[config.mk]
export PLATFORM = asap7
export DESIGN_NAME = rr_bus_arbiter_4
export DESIGN_NICKNAME = d
export VERILOG_FILES = /design/src/rtl/rr_bus_arbiter_4_pkg.sv /design/src/rtl/rr_bus_arbiter_4_mux.sv /design/src/rtl/rr_bus_arbiter_4.sv
export SDC_FILE = /design/constraint.sdc
export NUM_CORES = 1
export LEC_CHECK = 0
export BUFFER_PORTS_ARGS = -buffer_cell BUFx2_ASAP7_75t_R
export CAP_MARGIN = 5
export CORE_MARGIN = 1
export CORE_UTILIZATION = 25
export CORNER = TC
export DETAILED_ROUTE_END_ITERATION = 16
export PLACE_DENSITY_LB_ADDON = 0.3
export SLEW_MARGIN = 20
export SYNTH_ARGS = -nofsm -noshare
export SYNTH_HDL_FRONTEND = slang
export SYNTH_SLANG_ARGS = --single-unit
[constraint.sdc]
# times in ps, capacitances in fF
create_clock -name clk -period 360 [get_ports clk]
set_input_delay 72 -clock clk [delete_from_list [all_inputs] [get_ports clk]]
set_output_delay 72 -clock clk [all_outputs]
set_load 2 [all_outputs]
[src/rtl/rr_bus_arbiter_4_pkg.sv]
// Shared definitions for the four-way round-robin bus arbiter.
// Holds the state encoding and the fixed datapath dimensions.
package rr_bus_arbiter_4_pkg;

    typedef enum logic {
        IDLE  = 1'b0,
        GRANT = 1'b1
    } state_t;

    localparam int NUM_REQ = 4;
    localparam int DATA_W  = 32;

endpackage

[src/rtl/rr_bus_arbiter_4_mux.sv]
// Existing 4-to-1 datapath multiplexer, reused unchanged by the arbiter.
import rr_bus_arbiter_4_pkg::*;

module mux_4_to_1 (
    input  logic [1:0]        sel,
    input  logic [DATA_W-1:0] in1,
    input  logic [DATA_W-1:0] in2,
    input  logic [DATA_W-1:0] in3,
    input  logic [DATA_W-1:0] in4,
    output logic [DATA_W-1:0] out
);

    always_comb begin
        out = in1;
        case (sel)
            2'd0:    out = in1;
            2'd1:    out = in2;
            2'd2:    out = in3;
            default: out = in4;
        endcase
    end

endmodule

[src/rtl/rr_bus_arbiter_4.sv]
// Round-robin arbiter sharing one 32-bit datapath among four requesters,
// with a per-grant hold limit and a valid-gated muxed output.
module rr_bus_arbiter_4
    import rr_bus_arbiter_4_pkg::*;
#(
    parameter int MAX_HOLD = 8,
    parameter int HOLD_W   = $clog2(MAX_HOLD) + 1
) (
    input  logic                clk,
    input  logic                rst,
    input  logic [NUM_REQ-1:0]  req,
    input  logic [DATA_W-1:0]   in1,
    input  logic [DATA_W-1:0]   in2,
    input  logic [DATA_W-1:0]   in3,
    input  logic [DATA_W-1:0]   in4,
    output logic [NUM_REQ-1:0]  grant,
    output logic [1:0]          sel,
    output logic [DATA_W-1:0]   out_data,
    output logic                out_valid,
    output logic                preempt
);

    localparam logic [HOLD_W-1:0] HOLD_LAST = HOLD_W'(MAX_HOLD - 1);

    state_t              state_reg;
    logic [HOLD_W-1:0]   hold_cnt_reg;
    logic [1:0]          last_ptr_reg;
    logic [NUM_REQ-1:0]  grant_reg;
    logic [1:0]          sel_reg;
    logic                preempt_reg;

    logic [2:0]          win;
    logic                win_found;
    logic [1:0]          win_idx;
    logic [NUM_REQ-1:0]  win_onehot;
    logic [DATA_W-1:0]   mux_data;

    // Scan from the slot after last_ptr; descending loop so the nearest hit wins.
    function automatic logic [2:0] pick_winner(input logic [NUM_REQ-1:0] r,
                                               input logic [1:0]         last);
        logic [2:0] res;
        logic [1:0] idx;
        res = '0;
        for (int k = NUM_REQ; k >= 1; k--) begin
            idx = last + 2'(k);
            if (r[idx]) res = {1'b1, idx};
        end
        return res;
    endfunction

    assign win       = pick_winner(req, last_ptr_reg);
    assign win_found = win[2];
    assign win_idx   = win[1:0];

    generate
        for (genvar gi = 0; gi < NUM_REQ; gi++) begin : g_onehot
            assign win_onehot[gi] = win_found && (win_idx == 2'(gi));
        end
    endgenerate

    always_ff @(posedge clk or posedge rst) begin
        if (rst) begin
            state_reg    <= IDLE;
            hold_cnt_reg <= '0;
            last_ptr_reg <= 2'd3;
            grant_reg    <= '0;
            sel_reg      <= '0;
            preempt_reg  <= 1'b0;
        end else begin
            preempt_reg <= 1'b0;
            case (state_reg)
                GRANT: begin
                    if (req[sel_reg] && hold_cnt_reg != HOLD_LAST) begin
                        hold_cnt_reg <= hold_cnt_reg + HOLD_W'(1);
                    end else begin
                        // Owner still requesting here means the hold limit forced it out.
                        preempt_reg <= req[sel_reg];
                        if (win_found) begin
                            grant_reg    <= win_onehot;
                            sel_reg      <= win_idx;
                            last_ptr_reg <= win_idx;
                        end else begin
                            state_reg <= IDLE;
                            grant_reg <= '0;
                        end
                        hold_cnt_reg <= '0;
                    end
                end
                default: begin
                    if (win_found) begin
                        state_reg    <= GRANT;
                        grant_reg    <= win_onehot;
                        sel_reg      <= win_idx;
                        last_ptr_reg <= win_idx;
                        hold_cnt_reg <= '0;
                    end
                end
            endcase
        end
    end

    mux_4_to_1 u_mux (
        .sel (sel_reg),
        .in1 (in1),
        .in2 (in2),
        .in3 (in3),
        .in4 (in4),
        .out (mux_data)
    );

    assign grant     = grant_reg;
    assign sel       = sel_reg;
    assign preempt   = preempt_reg;
    assign out_valid = |grant_reg;
    assign out_data  = out_valid ? mux_data : '0;

endmodule

[asap7_excerpts/config.mk]
# Some lines of asap7/config.mk
# The design's config.mk overrides what is set with ?=.
export DONT_USE_CELLS          = *x1p*_ASAP7* *xp*_ASAP7*
export DONT_USE_CELLS          += SDF* ICG*
export IO_PLACER_H             ?= M4
export IO_PLACER_V             ?= M5
export MIN_ROUTING_LAYER       ?= M2
export MIN_CLK_ROUTING_LAYER   ?= M4
export MAX_ROUTING_LAYER       ?= M7
[asap7_excerpts/tech.lef]
# Some lines of asap7/lef/asap7_tech_1x_201209.lef
LAYER M2
  TYPE ROUTING ;
  DIRECTION HORIZONTAL ;
  WIDTH 0.018 ;
  PITCH 0.045 0.036 ;
END M2
LAYER M3
  TYPE ROUTING ;
  DIRECTION VERTICAL ;
  PITCH 0.036 ;
  WIDTH 0.018 ;
END M3
LAYER M4
  TYPE ROUTING ;
  DIRECTION HORIZONTAL ;
  PITCH 0.048 ;
  WIDTH 0.024 ;
END M4
LAYER M5
  TYPE ROUTING ;
  DIRECTION VERTICAL ;
  PITCH 0.048 ;
  WIDTH 0.024 ;
END M5
LAYER M6
  TYPE ROUTING ;
  DIRECTION HORIZONTAL ;
  PITCH 0.064 ;
  WIDTH 0.032 ;
END M6
LAYER M7
  TYPE ROUTING ;
  DIRECTION VERTICAL ;
  PITCH 0.064 ;
  WIDTH 0.032 ;
  TYPE ROUTING ;
  DIRECTION VERTICAL ;
END M7
# Some lines of asap7/lef/asap7sc7p5t_28_R_1x_220121a.lef
SITE asap7sc7p5t
  CLASS CORE ;
  SIZE 0.054 BY 0.270 ;
END asap7sc7p5t
[asap7_excerpts/setRC.tcl]
# Some lines of asap7/setRC.tcl
# kohm/um and fF/um, for estimates until the routed wires are extracted.
set_layer_rc -layer M2 -resistance 4.62311E-02 -capacitance 1.84542E-01
set_layer_rc -layer M3 -resistance 3.63251E-02 -capacitance 1.53955E-01
set_layer_rc -layer M4 -resistance 2.03083E-02 -capacitance 1.89434E-01
set_layer_rc -layer M5 -resistance 1.93005E-02 -capacitance 1.71593E-01
set_layer_rc -layer M6 -resistance 1.18619E-02 -capacitance 1.76146E-01
set_layer_rc -layer M7 -resistance 1.25311E-02 -capacitance 1.47030E-01
set_wire_rc -signal -resistance 3.23151E-02 -capacitance 1.73323E-01
set_wire_rc -clock -resistance 5.13971E-02 -capacitance 1.44549E-01
[asap7_excerpts/cells.lib]
/* An excerpt, not the whole library; the values are those that the flow read. Cells: for some kinds
   of gate, the type with the most instances after synthesis (run 1). It also covers part of the
   worst setup path after synthesis (run 1). Some of that path's arcs have their delay table, in
   full. The other tables are samples, cut to their first index points. Units and nominal
   conditions, the same in each file, are given once. Everything else is left out. */
/* asap7/lib/NLDM/asap7sc7p5t_AO_RVT_TT_nldm_211120.lib.gz */
library (asap7sc7p5t_AO_RVT_TT_nldm_211120) {
  delay_model : table_lookup;
  capacitive_load_unit (1,ff);
  leakage_power_unit : "1pW";
  time_unit : "1ps";
  voltage_unit : "1V";
  input_threshold_pct_fall : 50;
  input_threshold_pct_rise : 50;
  nom_temperature : 25;
  nom_voltage : 0.7;
  output_threshold_pct_fall : 50;
  output_threshold_pct_rise : 50;
  slew_lower_threshold_pct_fall : 10;
  slew_lower_threshold_pct_rise : 10;
  slew_upper_threshold_pct_fall : 90;
  slew_upper_threshold_pct_rise : 90;
  operating_conditions (PVT_0P7V_25C) {
    process : 1;
    temperature : 25;
    voltage : 0.7;
  }
  cell (AO21x1_ASAP7_75t_R) {
    area : 0.08748;
    leakage_power () {
      value : 121.333;
    }
    pin (Y) {
      direction : output;
      function : "(A1 * A2) + (B)";
    }
    pin (A1) {
      direction : input;
      capacitance : 0.556025;
    }
    pin (A2) {
      direction : input;
      capacitance : 0.57002;
    }
    pin (B) {
      direction : input;
      capacitance : 0.570737;
    }
  }
}
/* asap7/lib/NLDM/asap7sc7p5t_INVBUF_RVT_TT_nldm_220122.lib.gz */
library (asap7sc7p5t_INVBUF_RVT_TT_nldm_211120) {
  lu_table_template (delay_template_7x7_x1) {
    variable_1 : input_net_transition;
    variable_2 : total_output_net_capacitance;
  }
  cell (BUFx2_ASAP7_75t_R) {
    area : 0.0729;
    leakage_power () {
      value : 136.426;
    }
    pin (Y) {
      direction : output;
      function : "A";
      timing () {
        related_pin : "A";
        timing_sense : positive_unate;
        timing_type : combinational;
        cell_fall (delay_template_7x7_x1) {
          index_1 ("5, 10, 20, 40, 80, 160, 320");
          index_2 ("1.44, 2.88, 5.76, 11.52, 23.04, 46.08, 92.16");
          values ( \
            "18.469, 21.5177, 26.7805, 36.4587, 55.2937, 92.8053, 167.651", \
            "20.1543, 23.2247, 28.4881, 38.1668, 57.0363, 94.5265, 169.396", \
            "23.8343, 26.8191, 32.0155, 41.7962, 60.6564, 98.2173, 173.081", \
            "30.2713, 33.4216, 38.7057, 48.4234, 67.1997, 104.667, 179.54", \
            "39.1506, 42.5447, 48.1008, 57.9234, 76.8625, 114.324, 189.127", \
            "51.4428, 55.2048, 61.1634, 71.2342, 90.1515, 127.804, 202.553", \
            "67.8243, 72.1925, 78.8022, 89.4095, 108.375, 145.638, 220.33" \
          );
        }
      }
    }
    pin (A) {
      direction : input;
      capacitance : 0.534279;
    }
  }
}
/* asap7/lib/NLDM/asap7sc7p5t_OA_RVT_TT_nldm_211120.lib.gz */
library (asap7sc7p5t_OA_RVT_TT_nldm_211120) {
  cell (OA211x2_ASAP7_75t_R) {
    area : 0.11664;
    leakage_power () {
      value : 158.446;
    }
    pin (Y) {
      direction : output;
      function : "(A1 * B * C) + (A2 * B * C)";
    }
    pin (A1) {
      direction : input;
      capacitance : 0.488092;
    }
    pin (A2) {
      direction : input;
      capacitance : 0.516908;
    }
    pin (B) {
      direction : input;
      capacitance : 0.393812;
    }
    pin (C) {
      direction : input;
      capacitance : 0.404454;
    }
  }
}
/* asap7/lib/NLDM/asap7sc7p5t_SEQ_RVT_TT_nldm_220123.lib */
library (asap7sc7p5t_SEQ_RVT_TT_nldm_220123) {
  lu_table_template (delay_template_7x7) {
    variable_1 : input_net_transition;
    variable_2 : total_output_net_capacitance;
  }
  cell (DFFASRHQNx1_ASAP7_75t_R) {
    area : 0.37908;
    pin (QN) {
      direction : output;
      function : "IQN";
      timing () {
        related_pin : "CLK";
        timing_sense : non_unate;
        timing_type : rising_edge;
        cell_fall (delay_template_7x7) {
          index_1 ("5, 10, 20, 40, 80, 160, 320");
          index_2 ("0.72, 1.44, 2.88, 5.76, 11.52, 23.04, 46.08");
          values ( \
            "52.3163, 58.133, 67.2161, 80.6453, 102.26, 141.037, 216.121", \
            "54.0278, 59.8579, 68.9454, 82.3745, 103.994, 142.767, 217.848", \
            "57.3852, 63.2169, 72.3062, 85.7377, 107.359, 146.133, 221.215", \
            "63.0432, 68.8819, 77.9739, 91.4094, 113.046, 151.79, 226.828", \
            "71.2421, 77.1001, 86.1947, 99.6339, 121.274, 160.028, 235.072", \
            "82.509, 88.3227, 97.4044, 110.844, 132.466, 171.227, 246.26", \
            "97.6352, 103.419, 112.47, 125.896, 147.549, 186.348, 261.403" \
          );
        }
      }
    }
    pin (CLK) {
      direction : input;
      capacitance : 0.462899;
    }
    pin (D) {
      direction : input;
      capacitance : 0.561679;
    }
    pin (RESETN) {
      direction : input;
      capacitance : 0.73979;
    }
    pin (SETN) {
      direction : input;
      capacitance : 1.07945;
    }
    ff (IQN,IQNN) {
      clear : "!SETN";
      clocked_on : "CLK";
      next_state : "!D";
      preset : "!RESETN";
    }
  }
}
/* asap7/lib/NLDM/asap7sc7p5t_SIMPLE_RVT_TT_nldm_211120.lib.gz */
library (asap7sc7p5t_SIMPLE_RVT_TT_nldm_211120) {
  power_lut_template (power_template_7x7_x1) {
    variable_1 : input_transition_time;
    variable_2 : total_output_net_capacitance;
  }
  cell (AND2x2_ASAP7_75t_R) {
    area : 0.08748;
    leakage_power () {
      value : 149.786;
    }
    pin (Y) {
      direction : output;
      function : "(A * B)";
      internal_power () {
        related_pin : "B";
        rise_power (power_template_7x7_x1) {
          index_1 ("5, 10, 20");
          index_2 ("1.44, 2.88, 5.76");
          values ( \
            "0.175097, 0.183024, 0.191141", \
            "0.171715, 0.179555, 0.187858", \
            "0.165623, 0.170173, 0.177414" \
          );
        }
      }
    }
    pin (A) {
      direction : input;
      capacitance : 0.483326;
    }
    pin (B) {
      direction : input;
      capacitance : 0.526322;
    }
  }
  cell (OR2x2_ASAP7_75t_R) {
    area : 0.08748;
    leakage_power () {
      value : 150.186;
    }
    pin (Y) {
      direction : output;
      function : "(A) + (B)";
    }
    pin (A) {
      direction : input;
      capacitance : 0.506717;
    }
    pin (B) {
      direction : input;
      capacitance : 0.520764;
    }
  }
}
# [After elaboration in Yosys (flattened, before gate mapping)]
# Index checks and enable logic that the tools add are counted.
[totals] out_inout_bits=40 regBits=14 in_bits=134
[classes] n_mux=34 n_eq_ne=7 reduce_logical=10 n_addsub=4 n_lt_le_gt_ge=5
[ops] op="32-bit case mux with 3 select lines" count=1
[ops] op="32-bit 2-to-1 mux" count=1
[ops] op="4-bit 2-to-1 mux" count=7
[ops] op="2-bit by 3-bit < comparator with 1-bit output (second input constant)" count=5
[ops] op="2-bit 2-to-1 mux" count=6
[ops] op="3-bit 2-to-1 mux" count=4
[ops] op="1-bit binary-select mux with 2-bit select" count=5
[ops] op="1-bit 2-to-1 mux" count=10
[ops] op="2-bit equality test (second input constant)" count=3
[ops] op="1-bit logical AND" count=5
[ops] op="2-bit adder (second input constant)" count=2
[ops] op="4-bit by 1-bit adder with 4-bit output (second input constant)" count=1
[ops] op="2-bit by 1-bit equality test with 1-bit output (second input constant)" count=2
[ops] op="2-bit zero test" count=2
[ops] op="4-bit by 3-bit inequality test with 1-bit output (second input constant)" count=1
[ops] op="4-bit OR reduction" count=1
[ops] op="2-bit by 1-bit adder with 2-bit output (second input constant)" count=1
[ops] op="2-bit inequality test (second input constant)" count=1
[ops] op="2-bit AND reduction" count=1
[ops] op="2-bit nonzero test" count=1

# [Logic depth before layout (Yosys ltp)]
# Gate-level depths: netlist (run 1).
[depth] word_depth=11 ltp_mapped=6 ltp_nobuf=5

# [By module]
# Synthesis (run 1) repeated with hierarchy kept, for this count alone.
[hier_totals] hier_cells=366 area_unflattened_um2=38.564
[by_module_without_submodules] module="mux_4_to_1" seq_area_each_um2=0.000 area_per_inst_um2=23.430 cells_each=245 n_inst=1
[by_module_without_submodules] module="rr_bus_arbiter_4" seq_area_each_um2=5.307 area_per_inst_um2=15.134 cells_each=121 n_inst=1

# [Worst setup path after synthesis (run 1)]
# No wires, ideal clock.
[synth_timing] path_kind="register to output" startpoint="reg sel_reg[1] (netlist: sel[1])" endpoint="out out_data[10]" slack_ps=59.1 arrival_ps=228.9 required_time_ps=288.0 stages_incl_launch_ff=7 n_path_buf=3 cell_sequence="DFFASRHQNx1 > BUFx3 > BUFx6f > BUFx2 > AND2x2 > AO21x1 > OA211x2"
[synth_between] elab_chain_cells=3 word_cells_on_any_way=5 classes_between="2 x eq/ne; 2 x mux; 1 x reduce/logical"
[synth_rtl] element="start: declaration" line="rr_bus_arbiter_4.sv:29" source="logic [1:0] sel_reg;"
[synth_rtl] element="start signal: assignment" line="rr_bus_arbiter_4.sv:80" source="sel_reg <= win_idx;"
[synth_rtl] element="start signal: assignment" line="rr_bus_arbiter_4.sv:93" source="sel_reg <= win_idx;"
[synth_rtl] element="2-bit equality test (tied with other cells)" line="rr_bus_arbiter_4_mux.sv:15" source="case (sel)"
[synth_rtl] element="32-bit case mux with 3 select lines *" line="rr_bus_arbiter_4_mux.sv:15"
[synth_rtl] element="32-bit 2-to-1 mux *" line="rr_bus_arbiter_4.sv:115" source="assign out_data = out_valid ? mux_data : '0;"
[synth_rtl] element="end: declaration" line="rr_bus_arbiter_4.sv:18" source="output logic [DATA_W-1:0] out_data,"
# Every way passes the cells marked *; elsewhere a longest branch is shown, timed or not.

# [Worst setup path after layout (run 1)]
[layout_timing] startpoint="reg sel_reg[1] (netlist: sel[1])" endpoint="out out_data[5]"
# The elaborated chain is that of the path after synthesis.

# [Use of the excerpt's cells after synthesis (run 1)]
[synth_cells_by_type] cell="AND2x2" count=68 area_um2=5.949
[synth_cells_by_type] cell="AO21x1" count=68 area_um2=5.949
[synth_cells_by_type] cell="OA211x2" count=34 area_um2=3.966
[synth_cells_by_type] cell="OR2x2" count=33 area_um2=2.887
[synth_cells_by_type] cell="BUFx2" count=17 area_um2=1.239
[synth_cells_by_type] cell="DFFASRHQNx1" count=14 area_um2=5.307
[synth_cells_by_type] cell="other types (22)" count=58 area_um2=5.409
[synth_cells_by_type] cell="all cells" count=292 area_um2=30.705

# [Slew, load and delay along the worst setup path after synthesis (run 1)]
# No wires, ideal clock.
[synth_path_start] path_kind="register to output" launch_clk_at_ps=0.0
[synth_arcs] cell="DFFASRHQNx1" arc="CLK -> QN" edge_in_out="rise -> fall" in_slew_ps=0.0 load_cap_fF=3.30 arc_delay_ps=67.4 out_arrival_ps=67.4
[synth_arcs] cell="BUFx3" arc="A -> Y" edge_in_out="fall -> fall" in_slew_ps=40.8 load_cap_fF=5.59 arc_delay_ps=34.4 out_arrival_ps=101.8
[synth_arcs] cell="BUFx6f" arc="A -> Y" edge_in_out="fall -> fall" in_slew_ps=17.9 load_cap_fF=4.99 arc_delay_ps=22.1 out_arrival_ps=123.9
[synth_arcs] cell="BUFx2" arc="A -> Y" edge_in_out="fall -> fall" in_slew_ps=10.5 load_cap_fF=4.70 arc_delay_ps=26.7 out_arrival_ps=150.7
[synth_arcs] cell="AND2x2" arc="A -> Y" edge_in_out="fall -> fall" in_slew_ps=20.2 load_cap_fF=0.57 arc_delay_ps=23.6 out_arrival_ps=174.3
[synth_arcs] cell="AO21x1" arc="B -> Y" edge_in_out="fall -> fall" in_slew_ps=7.3 load_cap_fF=0.52 arc_delay_ps=20.5 out_arrival_ps=194.8
[synth_arcs] cell="OA211x2" arc="A2 -> Y" edge_in_out="fall -> fall" in_slew_ps=8.8 load_cap_fF=2.00 arc_delay_ps=34.1 out_arrival_ps=228.9
[synth_capture] arrival_ps=228.9 required_time_ps=288.0 slack_ps=59.1

==> out/qor.txt, run 1 <==
drt pass-1 iters -> 3
Logic pwr share -> 0.883
fin crit share -> 0.990
ratio of cells with drive above 1 in the final layout -> 0.700
Final setup viols -> 0
multi-input logic area -> 22.7 sq um
Final Hold Vio Count -> 0
Iter 0 DRT Violations -> 68
Post-Syn Area -> 30.7 sq um
share of Yosys cell area claimed by the top area cell type -> 0.194
Mapped Cells -> 292
distinct cell type count after synthesis -> 28
Clock Sinks -> 14
I/O Pins -> 174
Setup crit end -> out_data[5]
gr usage total -> 0.0763
critical register-to-register path startpoint -> sel[1]
power density cells -> 19,400 nW/um^2
Most used DFF post-synth -> DFFASRHQNx1
H-tree Lvls -> 1
Seq pwr share -> 0.085
slowest stage delay, CP -> 60 ps
Die Wd -> 13.1 um
Least-Margin Pin Slew -> 124 ps
Reg-to-Reg End -> hold_cnt_reg[1]
initial core utilization -> 0.258
Setup Total Neg Slack -> 0 ps
cts bufs inserted -> 3
register bit count reported by yosys -> 14
unrepaired setup endpoints after global routing -> yes
largest net degree at the start of global routing -> 49
Vias -> 3,450
Reg2Reg Setup Slack -> 70 ps
final wirelength -> 1130 um
vias in the first global route -> 3,379
critical path arrival -> 285 ps
clk slew on worst S/H paths -> 17 ps
CP cell instances -> BUFx6f > BUFx6f > AND2x2 > AO21x1 > OR2x2 > OA211x2 > BUFx2
worst setup path start -> sel[1]
static leakage -> 38.4 nW
area delta synth->final -> 53.5%
post-route cell area -> 47.1 sq um
register area share after synthesis -> 0.173
global-route wire length before repair -> 1670 um
synth warn -> 1
clk_skew -> 1.75 ps
Layout Utilization -> 0.396
Reg area -> 5.31 sq um
top cells by count, synth -> 68 x AND2x2, 68 x AO21x1, 34 x OA211x2, 33 x OR2x2, 17 x BUFx2
TritonCTS clock tree -> built
maximum clock path buffer count -> 2
internal power -> 541 uW
Sw Ratio -> 0.410
CP max stage cell -> DFFASRHQNx1
Post-CTS Hold Fix Bufs -> 0
n_diodes -> 0
synth top area cells -> AND2x2 19%, AO21x1 19%, DFFASRHQNx1 17%
worst-path fanout max -> 8
Max Fclk -> 2800 MHz
r2r worst-path depth -> 8
final-report max-slew violation count -> 0
Residual DRC -> 0
fin crit period -> 357 ps
Die Y -> 13.1 um
GPL Wtd Cong -> 0.526
die footprint -> 171 sq um
crit path kind -> reg2out
worst vdd ir -> 0.00569 V
FILL cells -> 661
row count -> 40
max-cap check violation count -> 0
WL per Instance -> 2.06 um
vias per cell -> 6.27
Syn Area/Cell -> 0.105 sq um
CP Data Required Time -> 288 ps
Worst-Skew Late Latency -> 48 ps
HP Class -> in2async
Worst Setup End Kind -> output pin
cell accounting for the most synthesized area -> AND2x2
Routed Antenna Nets -> 0
switching pwr -> 375 uW
port buffer count -> 173
nets@finish -> 606
gr ovfl total -> 0
Clock Root Buffer -> BUFx4
Critical Path Most Common Cell -> BUFx6f
Async SR Flop Fraction -> 1.00
CP Launch Type -> flip-flop
Placed Area -> 45.0 sq um
clock share of power -> 0.031
core footprint -> 119 sq um
dpl hpwl -> 843 um
slew margin rel. -> 0.612
status -> complete, no violations
## layout by cell type, fill, tap and decap left out
| cell | instances |
|---|---|
| BUFx2 | 159 |
| AND2x2 | 68 |
| AO21x1 | 68 |
| OA211x2 | 34 |
| OR2x2 | 33 |
| DFFASRHQNx1 | 14 |
| TIEHIx1 | 14 |
| INVx1 | 13 |
| BUFx3 | 13 |
| BUFx6f | 10 |
| AOI21x1 | 6 |
| NOR2x1 | 5 |
| OAI21x1 | 4 |
| BUFx4 | 4 |
| OR3x1 | 3 |
| AND3x1 | 3 |
| AO32x1 | 3 |
| AO221x1 | 2 |
| BUFx12f | 2 |
| INVx3 | 1 |
| INVx2 | 1 |
| AOI22x1 | 1 |
| NAND2x1 | 1 |
| AO22x2 | 1 |
| AO21x2 | 1 |
| OA21x2 | 1 |
| AOI211x1 | 1 |
| NOR3x1 | 1 |
| AOI221x1 | 1 |
| OR4x1 | 1 |
| BUFx16f | 1 |
## routing by layer
layer  part of all wire  routed length (um)  GRT usage
M6                    0                   0          0
M2                 0.37                 422      0.174
M5                0.076                  86     0.0377
M3                 0.40                 455      0.134
M4                 0.15                 169     0.0317
M7                    0                   0          0
## worst max-delay path: cells and delay by family (launching register included)
| kind | cells | cell delay [ps] |
|---|---|---|
| flops | 1 | 60 |
| simple gates | 2 | 43 |
| compound gates | 2 | 58 |
| buf+inv | 3 | 72 |
## area by class of cell
cell class | count | area share
Timing Repair Buffer | 186 | 0.321
Inverter | 15 | 0.0148
Tap cell | 80 | 0.0495
Clock buffer | 3 | 0.00650
Multi-Input combinational cell | 238 | 0.483
Tie cell | 14 | 0.0130
Sequential cell | 14 | 0.113
## power groups by stage
stage | registers (mW) | clock network (mW) | logic [mW]
3_5_place_dp | 0.0805 | 0 | 0.734
5_1_grt | 0.0798 | 0.0305 | 0.848
2_1_floorplan | 0.0778 | 0 | 0.571
3_3_place_gp | 0.0801 | 0 | 0.729
6_report | 0.0783 | 0.0285 | 0.809
4_1_cts | 0.0784 | 0.0291 | 0.763
## worst min path at each step
stage	startpoint	end	slack, ps	cells after the start
2_1_floorplan	hold_cnt_reg[2]	hold_cnt_reg[2]	56	1
3_5_place_dp	hold_cnt_reg[2]	hold_cnt_reg[2]	58	1
6_report	rst	grant[1]	49	2
4_1_cts	rst	grant[1]	50	2
3_3_place_gp	hold_cnt_reg[2]	hold_cnt_reg[2]	57	1
5_1_grt	rst	grant[1]	51	2
## through the flow
stage                     instances  hold WS (ps)  power [mW]  setup slack [ps]
after floorplan                 305          55.8       0.649              59.1
after global placement          540          57.4       0.810              35.3
after detailed placement        540          57.8       0.814              31.7
after CTS                       547          50.3       0.870             0.435
after global routing            550          51.1       0.959             -6.22
final                           550          49.5       0.916              3.45
## logic make-up after synthesis
logic type,after synthesis,synth area share
buffers and inverters,39,0.0850
AND/OR/NAND/NOR,115,0.330
other,1,0.00142
AO/OA/AOI/OAI,123,0.410
flip-flops,14,0.173
## what timing repair did
item / in CTS / in global routing
setup endpoints to repair: 32 / 32
setup buffers: 1 / 2
cloned: 3 / 1
pin swaps: 0 / 7
gates resized for setup: 9 / 27
(Power assumes the default switching activity.)
==> inputs of run 2 (changes only) <==
- TNS_END_PERCENT: default -> 10
- clock period: 360 -> 415 ps (I/O delays scaled with it)
==> out/qor.txt, run 2 (same netlist as run 1, synthesis figures left out) <==
status -> complete, no violations
Residual DRC -> 0
final-report max-slew violation count -> 0
clk_skew -> 2.09 ps
Worst Setup End Kind -> output pin
drt pass-1 iters -> 3
WL per Instance -> 1.92 um
postcts setup bufs -> 0
initial core utilization -> 0.258
nets@finish -> 600
core footprint -> 119 sq um
largest net degree at the start of global routing -> 68
Logic pwr share -> 0.870
Iter 0 DRT Violations -> 96
Clock Sinks -> 14
CP max stage cell -> DFFASRHQNx1
H-tree Lvls -> 1
wl on M2 -> 378 um
most frequent cells in the layout -> 173 x BUFx2, 68 x AND2x2, 68 x AO21x1
Reg-to-Reg End -> grant[3]
fin crit period -> 396 ps
crit path kind -> reg2out
HP Class -> reg2reg
cts bufs inserted -> 3
internal power -> 413 uW
commonest non-fill, non-tap cell in the layout -> BUFx2
Final setup viols -> 0
Setup Total Neg Slack -> 0 ps
M4 GRT Util -> 0.0301
Clock Root Buffer -> BUFx4
r2r worst-path depth -> 6
CP Launch Type -> flip-flop
Hold EP -> hold_cnt_reg[2]
Seq pwr share -> 0.096
final wirelength -> 1040 um
Least-Margin Pin Slew -> 126 ps
critical register-to-register path startpoint -> sel[1]
post-CTS sizing -> 0
slowest stage delay, CP -> 74 ps
CP Data Required Time -> 332 ps
vias per cell -> 6.26
die footprint -> 171 sq um
clk slew on worst S/H paths -> 17 ps
Sw Ratio -> 0.428
critical path arrival -> 313 ps
vias in the first global route -> 3,263
clock share of power -> 0.034
global-route wire length before repair -> 1570 um
final std cells w/o fill -> 544
DR WL M3 -> 425 um
n_diodes -> 0
M4 wire len -> 166 um
global route hottest layer -> M2
GRT M3 Usage -> 0.127
Reg2Reg Setup Slack -> 134 ps
Worst-Skew Late Latency -> 49 ps
DP Cell Count -> 541
CP cell instances -> BUFx3 > AND2x2 > AO21x1 > OR2x2 > OA211x2 > BUFx2
Worst Hold Path Cells -> 1
switching pwr -> 310 uW
Vias -> 3,405
static leakage -> 35.3 nW
max-cap check violation count -> 0
M2 global-route usage -> 0.160
area delta synth->final -> 47.5%
GPL Wtd Cong -> 0.526
TritonCTS clock tree -> built
gr usage total -> 0.0705
Die Wd -> 13.1 um
worst-path fanout max -> 29
Max Fclk -> 2520 MHz
power density cells -> 16,000 nW/um^2
unrepaired setup endpoints after global routing -> no
dpl hpwl -> 824 um
Final Hold Vio Count -> 0
row count -> 40
Post-CTS Hold Fix Bufs -> 0
fin crit share -> 0.955
slew margin rel. -> 0.607
hold_sp -> hold_cnt_reg[2]
gr ovfl total -> 0
I/O Pins -> 174
Die Y -> 13.1 um
Routed Antenna Nets -> 0
worst vdd ir -> 0.00476 V
ratio of cells with drive above 1 in the final layout -> 0.696
maximum clock path buffer count -> 2
port buffer count -> 173
[run 2: cell types whose count changed in the layout (fill, tap and decap cells not counted)]
cell     previous run  this run
BUFx2             159       173
BUFx16f             1         0
BUFx6f             10         1
BUFx12f             2         0
BUFx4               4         3
BUFx3              13         6
[run 2: through the flow]
stage / utilization / hold slack, ps / total power [mW] / area [sq um] / worst slack [ps]
final: 0.381 / 56.9 / 0.722 / 45.3 / 18.5
after global placement: 0.378 / 57.3 / 0.701 / 45.0 / 77.9
after global routing: 0.381 / 58.8 / 0.757 / 45.3 / 10.2
after detailed placement: 0.378 / 57.8 / 0.703 / 45.0 / 76.6
after CTS: 0.381 / 57.4 / 0.729 / 45.3 / 21.7
after floorplan: - / 55.8 / 0.563 / 31.3 / 103
[run 2: critical path: cells and delay by family, from the launching register on]
| family | cells | cell delay (ps) |
|---|---|---|
| flip-flops | 1 | 74 |
| buffers and inverters | 2 | 69 |
| AND/OR/NAND/NOR | 2 | 57 |
| AO/OA/AOI/OAI | 2 | 56 |
[run 2: metal layers]
layer  vias up  part of all wire
M1        1347                 -
M7           -                 0
M2        1708              0.36
M6           0                 0
M5           0             0.070
M3         264              0.41
M4          86              0.16
[run 2: worst max path at each step]
stage	from	end	slack, ps	cells after the start
6_report	sel[1]	out_data[27]	19	6
2_1_floorplan	sel[1]	out_data[10]	103	6
3_5_place_dp	sel[1]	out_data[10]	77	6
5_1_grt	sel[1]	out_data[27]	10	6
4_1_cts	sel[1]	out_data[10]	22	6
3_3_place_gp	sel[1]	out_data[10]	78	6
[run 2: area by class of cell]
cell class,instances,area [sq um]
tie,14,0.612
clock buffer,3,0.306
timing repair buffer,180,13.3
inverter,15,0.700
sequential,14,5.31
multi-input combinational,238,22.7
tap,80,2.33
fill,661,73.7
[run 2: power groups by stage]
stage	Combinational (mW)	Clock (mW)	Sequential, mW
floorplan	0.495	0	0.0675
global placement	0.631	0	0.0699
detailed placement	0.633	0	0.0700
CTS	0.635	0.0251	0.0692
global route	0.660	0.0267	0.0702
finish	0.628	0.0248	0.0692
